===== src/rtl/seg_pkg.sv =====
// Shared constants and helpers for the seven-segment scan driver.
package seg_pkg;

  // Active-low glyphs with dp off: nibble F in the top byte down to nibble 0 in the bottom byte.
  localparam logic [127:0] FONT_TABLE = {
    8'h8E, 8'h86, 8'hA1, 8'hC6, 8'h83, 8'h88, 8'h90, 8'h80,
    8'hF8, 8'h82, 8'h92, 8'h99, 8'hB0, 8'hA4, 8'hF9, 8'hC0
  };

  localparam int DP_BIT = 7;

  function automatic logic apply_pol(input logic active_low_bit, input bit active_low);
    return active_low ? active_low_bit : ~active_low_bit;
  endfunction

  function automatic int idx_w(input int n);
    return (n <= 2) ? 1 : $clog2(n);
  endfunction

endpackage


===== src/rtl/seg_font_rom.sv =====
// Hex nibble plus decimal point to an active-low segment pattern.
module seg_font_rom
  import seg_pkg::*;
(
  input  logic [3:0] nibble_i,
  input  logic       dp_i,
  output logic [7:0] pattern_o
);

  always_comb begin
    pattern_o = FONT_TABLE[{nibble_i, 3'b000} +: 8];
    if (dp_i) pattern_o[DP_BIT] = 1'b0;
  end

endmodule


===== src/rtl/seg_scan_driver.sv =====
// Time-multiplexed seven-segment driver: slot/digit/blink counters, double-buffered
// display bank, blanking and PWM, registered anode and segment outputs.
module seg_scan_driver
  import seg_pkg::*;
#(
  parameter int NUM_DIGITS  = 8,
  parameter int REFRESH_DIV = 250000,
  parameter int BLINK_DIV   = 64,
  parameter bit ACTIVE_LOW  = 1'b1
) (
  input  logic                    clk,
  input  logic                    rst,
  input  logic                    load,
  input  logic [4*NUM_DIGITS-1:0] data_in,
  input  logic [NUM_DIGITS-1:0]   digit_en,
  input  logic [NUM_DIGITS-1:0]   dp_in,
  input  logic [NUM_DIGITS-1:0]   blink_mask,
  input  logic                    lz_suppress,
  input  logic [3:0]              brightness,
  output logic [7:0]              seg_data,
  output logic [NUM_DIGITS-1:0]   seg_an,
  output logic                    frame_done
);

  localparam int IW     = idx_w(NUM_DIGITS);
  localparam int CW     = idx_w(REFRESH_DIV);
  localparam int FW     = idx_w(BLINK_DIV);
  localparam int SLICE  = REFRESH_DIV / 16;
  localparam int BANK_W = 7 * NUM_DIGITS + 5;
  localparam logic [7:0]            SEG_OFF = {8{ACTIVE_LOW}};
  localparam logic [NUM_DIGITS-1:0] AN_OFF  = {NUM_DIGITS{ACTIVE_LOW}};

  logic [CW-1:0]         cnt_q, cnt_d;
  logic [IW-1:0]         idx_q, idx_d;
  logic [FW-1:0]         fcnt_q, fcnt_d;
  logic                  blink_phase_q, blink_phase_d;
  logic [BANK_W-1:0]     pend_q, pend_d, act_q, act_d, bank_in;
  logic [7:0]            seg_q, seg_d;
  logic [NUM_DIGITS-1:0] an_q, an_d;
  logic                  frame_done_q;
  logic                  slot_end, wrap;

  assign bank_in  = {brightness, lz_suppress, blink_mask, dp_in, digit_en, data_in};
  assign slot_end = (cnt_q == CW'(REFRESH_DIV - 1));
  assign wrap     = slot_end && (idx_q == IW'(NUM_DIGITS - 1));

  always_comb begin
    cnt_d         = slot_end ? '0 : cnt_q + CW'(1);
    idx_d         = idx_q;
    fcnt_d        = fcnt_q;
    blink_phase_d = blink_phase_q;
    if (slot_end) idx_d = wrap ? '0 : idx_q + IW'(1);
    if (wrap) begin
      if (fcnt_q == FW'(BLINK_DIV - 1)) begin
        fcnt_d        = '0;
        blink_phase_d = ~blink_phase_q;
      end else begin
        fcnt_d = fcnt_q + FW'(1);
      end
    end
    pend_d = load ? bank_in : pend_q;
    // Taking pend_d rather than pend_q lets a load on the wrap cycle land in this frame.
    act_d  = wrap ? pend_d : act_q;
  end

  logic [4*NUM_DIGITS-1:0] act_data;
  logic [NUM_DIGITS-1:0]   act_en, act_dp, act_blink;
  logic                    act_lz;
  logic [3:0]              act_br;

  assign {act_br, act_lz, act_blink, act_dp, act_en, act_data} = act_q;

  // zero_run[i]: every digit from i upward is zero or disabled.
  logic [NUM_DIGITS:1]   zero_run;
  logic [NUM_DIGITS-1:0] suppressed;

  assign zero_run[NUM_DIGITS] = 1'b1;
  assign suppressed[0]        = 1'b0;

  genvar gi;
  for (gi = 1; gi < NUM_DIGITS; gi++) begin : g_lz
    assign zero_run[gi]   = zero_run[gi+1] && ((act_data[4*gi +: 4] == 4'd0) || !act_en[gi]);
    assign suppressed[gi] = act_lz && zero_run[gi];
  end

  logic [3:0]            cur_nib;
  logic                  cur_blank, cur_lit;
  logic [31:0]           pwm_limit;
  logic [7:0]            font_pat, seg_raw;
  logic [NUM_DIGITS-1:0] an_raw;

  assign cur_nib   = act_data[{idx_q, 2'b00} +: 4];
  assign cur_blank = !act_en[idx_q] || (act_blink[idx_q] && blink_phase_q) || suppressed[idx_q];
  assign pwm_limit = (32'(act_br) + 32'd1) * 32'(SLICE);
  assign cur_lit   = !cur_blank && (32'(cnt_q) < pwm_limit);

  seg_font_rom u_font (
    .nibble_i  (cur_nib),
    .dp_i      (act_dp[idx_q]),
    .pattern_o (font_pat)
  );

  assign seg_raw = cur_lit ? font_pat : 8'hFF;

  for (gi = 0; gi < NUM_DIGITS; gi++) begin : g_an
    assign an_raw[gi] = !(cur_lit && (idx_q == IW'(gi)));
    assign an_d[gi]   = apply_pol(an_raw[gi], ACTIVE_LOW);
  end

  for (gi = 0; gi < 8; gi++) begin : g_seg
    assign seg_d[gi] = apply_pol(seg_raw[gi], ACTIVE_LOW);
  end

  always_ff @(posedge clk or posedge rst) begin
    if (rst) begin
      cnt_q         <= '0;
      idx_q         <= '0;
      fcnt_q        <= '0;
      blink_phase_q <= 1'b0;
      pend_q        <= '0;
      act_q         <= '0;
      seg_q         <= SEG_OFF;
      an_q          <= AN_OFF;
      frame_done_q  <= 1'b0;
    end else begin
      cnt_q         <= cnt_d;
      idx_q         <= idx_d;
      fcnt_q        <= fcnt_d;
      blink_phase_q <= blink_phase_d;
      pend_q        <= pend_d;
      act_q         <= act_d;
      seg_q         <= seg_d;
      an_q          <= an_d;
      frame_done_q  <= wrap;
    end
  end

  assign seg_data   = seg_q;
  assign seg_an     = an_q;
  assign frame_done = frame_done_q;

endmodule


===== config.mk =====
export PLATFORM = asap7
export DESIGN_NAME = seg_scan_driver
export DESIGN_NICKNAME = d
export VERILOG_FILES = /design/src/rtl/seg_pkg.sv /design/src/rtl/seg_font_rom.sv /design/src/rtl/seg_scan_driver.sv
export SDC_FILE = /design/constraint.sdc
export NUM_CORES = 1
export LEC_CHECK = 0
export ABC_AREA = 1
export BUFFER_PORTS_ARGS = -buffer_cell BUFx2_ASAP7_75t_R
export CORE_MARGIN = 1.2
export CORE_UTILIZATION = 62
export CORNER = WC
export CTS_BUF_LIST = BUFx8_ASAP7_75t_R
export DETAILED_ROUTE_END_ITERATION = 10
export HOLD_SLACK_MARGIN = 2.0
export PLACE_DENSITY = 0.89
export SLEW_MARGIN = 20
export SYNTH_ARGS = -nofsm -noshare
export SYNTH_HDL_FRONTEND = slang
export SYNTH_SLANG_ARGS = --single-unit

===== constraint.sdc =====
# times in ps, capacitances in fF
create_clock -name clk -period 1249 [get_ports clk]
set_input_delay 0 -clock clk [delete_from_list [all_inputs] [get_ports clk]]
set_output_delay 0 -clock clk [all_outputs]
set_load 5 [all_outputs]

==> results.tsv <==
stage	metric	value	unit
timing	timing.final.ws_setup	488	ps
timing	min_period	761	ps
setup_path	crit_path_start	idx_q[2]	
pwr	p_int	0.000142	W
global_routing	grt_use_total	0.112	
drt	avgViaCountPerCell	6.59	
pwr	pwr-share-seq	0.431	
clocking	clkLatencyLatePin	93	ps
pwr	p_comb_frac	0.133	
setup_path	rr_worst_depth	6	
cells_and_area	multi_input_area	56.8	um^2
timing	worst_pin_slew	244	ps
cells_and_area	area_delta_synth_final	20.3	%
timing	post-route-period-util	0.610	
global_routing	grt_pass1_wl	4210	um
drt	ant_nets	0	
setup_path	reg2reg_slack	488	ps
timing	final.setup_skew	7.05	ps
place	dp_cells	1247	
clocking	cts_buffers	17	
timing	finalHoldViolations	0	
timing	setup_tns	0	ps
setup_path	timing.rr.start	idx_q[2]	
pwr	vdd_drop_max	801	uV
floorplan	initial_core_util	0.636	
drt	drc	0	
cells_and_area	final_nets	1352	
drt	wl_m2	828	um
cells_and_area	layout.cells.most_common_list	207 x BUFx2, 167 x DFFASRHQNx1, 167 x TIEHIx1	
timing	setup-violations-final	0	
global_routing	grt_pass1_vias	8622	
pwr	power_switching	0.0000626	W
synth	syn-cell-area	133	um^2
global_routing	overflow	0	
clocking	cts.sinks	167	
floorplan	core_area	209	um^2
pwr	p_leak	1630	nW
cells_and_area	drive_gt1_frac	0.303	
pwr	sw_frac_of_total	0.304	
synth	syn_area_per_cell	0.142	um^2
setup_path	arrival	823	ps
clocking	htreeDepth	4	
run	maxCapViolCount	0	
floorplan	die_x	17.0	um
drt	vias	9269	
setup_path	reg2reg_to	act_q[14]	
place	portBuffers	80	
drt	wl_m3	1390	um
place	hpwl	1690	um
synth	syn_inst	937	
setup_path	critPathCapture	act_q[14]	
setup_path	max_stage_delay	168	ps
floorplan	die-area	290	um^2
floorplan	rows	53	
clocking	cts_tree	done	
cells_and_area	fillCellCount	905	
timing	slew_violations	0	
setup_path	crit_fanout	58	
clocking	clock_path_buffers	2	
pwr	clkPwrFrac	0.436	
cells_and_area	layout_commonest_cell	BUFx2	
synth	yosysWarningCount	1	
clocking	cts-resized-gates	0	
timing	grt_setup_unrepaired	false	
setup_path	critPathLaunchType	register	
clocking	clkSlewWorstSetupHoldPaths	27	ps
drt	drt_first_pass_iters	4	
synth	ys_ff_latch	167	
setup_path	cp_data_required_time	1311	ps
setup_path	path_class	reg2reg	
pwr	powerDensity	1290	nW/um^2
setup_path	cp_cell_sequence	INVx2, AND2x4, AND2x4, INVx2, BUFx2, AO21x1	
synth	seq_area_frac_synth	0.477	
cells_and_area	diodes	0	
cells_and_area	instances_no_fill	1406	
status	status	complete, no violations	
drt	wl_m4	316	um
setup_path	cp-end-kind	register	
drt	wl_per_cell	1.84	um
global_routing	grt_max_degree	82	
clocking	cts-root-buf	BUFx8	
setup_path	critical-path-slowest-cell	DFFASRHQNx1	
drt	drtIter0Drc	151	
synth	yosysUniqueCellTypes	43	
place	dpl_worst_slack	509	ps
drt	drt-total-wl	2590	um
place	gp_congestion	0.577	
floorplan	io_pins	81	
pwr	total_power	0.000206	W
min_path	hold_class	in2reg	
timing	max_freq	1310	MHz
floorplan	die_y	17.0	um
timing	max_slew_margin	0.239	
cells_and_area	register_area	63.3	um^2
[synth_stat cells (all sizes together)]
library cell | number | area (um^2)
AO22 | 7 | 0.919
OR3 | 2 | 0.175
AND4 | 3 | 0.306
TIEHI | 1 | 0.0437
XOR2 | 22 | 3.56
OA211 | 1 | 0.117
AOI21 | 31 | 3.62
OR4 | 4 | 0.408
AOI22 | 16 | 2.33
AND5 | 1 | 0.117
DFFASRHQN | 167 | 63.3
OR5 | 1 | 0.117
AND2 | 18 | 1.75
MAJ | 1 | 0.131
AO21 | 76 | 6.66
BUF | 48 | 4.64
NAND3 | 6 | 1.09
XNOR2 | 2 | 0.335
INV | 169 | 7.77
NAND2 | 121 | 11.4
OR2 | 1 | 0.0875
NOR2 | 62 | 5.77
AND3 | 68 | 5.95
OAI21 | 27 | 3.15
NOR3 | 3 | 0.481
OAI22 | 6 | 0.875
AO221 | 1 | 0.146
OA21 | 72 | 7.35
[critical path: cells and delay by family, from the launching register on]
| family | cells | cell delay, ps |
|---|---|---|
| buffers and inverters | 3 | 286 |
| and+or+nand+nor | 2 | 188 |
| DFF | 1 | 168 |
| AOI/OAI and AO/OA | 1 | 59 |
[routing by layer]
layer	vias up	GRT usage
M1	3502	-
M2	5013	0.252
M3	686	0.246
M4	66	0.0280
M5	2	0.0227
M6	0	0
M7	-	0
[registers in the layout, summed over array words and instances, names as in the netlist]
register	flops
act_q	61
blink_phase_q	1
cnt_q	18
fcnt_q	6
frame_done	1
idx_q	3
pend_q	61
seg_an	8
seg_data	8
[logic make-up after synthesis]
group | Yosys count | share of synthesized area
other | 1 | 0.000330
AOI/OAI and AO/OA | 237 | 0.190
DFF | 167 | 0.477
and+or+nand+nor | 290 | 0.209
xor gates and xnor gates | 24 | 0.0294
adders and majority gates | 1 | 0.000990
buffers and inverters | 217 | 0.0936
[area by class of cell]
class,count,share of cell area
flip-flops and latches,167,0.397
repair buffers,214,0.102
multi-input cells,552,0.356
clock buffers,18,0.0197
clock inverters,13,0.0114
tie cells,167,0.0458
inverters,169,0.0490
well taps,106,0.0194
[power by group through the flow]
stage                clock, W  sequential (W)  combinational [W]
floorplan                   0       0.0000908          0.0000163
finish              0.0000898       0.0000887          0.0000274
global placement            0       0.0000906          0.0000205
CTS                 0.0000899       0.0000887          0.0000260
detailed placement          0       0.0000907          0.0000208
global route        0.0000939       0.0000889          0.0000290
[timing repair]
item | CTS | global route
hold buffers | 126 | 0
setup buffers | 0 | 0
endpoints found under the hold margin | 108 | 0
setup endpoints to repair | 0 | 0
[worst min-delay path by stage]
stage / start / slack, ps / depth (start not counted) / endpoint
detailed placement: rst / 45 / 2 / pend_q[7]
global route: data_in[20] / 6 / 6 / pend_q[20]
finish: data_in[23] / 8 / 6 / pend_q[23]
global placement: rst / 44 / 2 / pend_q[7]
CTS: data_in[18] / 4 / 6 / pend_q[18]
floorplan: digit_en[7] / 27 / 3 / pend_q[39]
[through the flow]
step	cell area, um^2	util	hold WS (ps)
after floorplan	140	-	27.4
after global placement	145	0.694	44.0
after detailed placement	145	0.694	44.9
after CTS	159	0.762	4.20
after global routing	160	0.765	5.53
final	160	0.765	7.79
No activity file was read; power rests on OpenSTA's default activity.
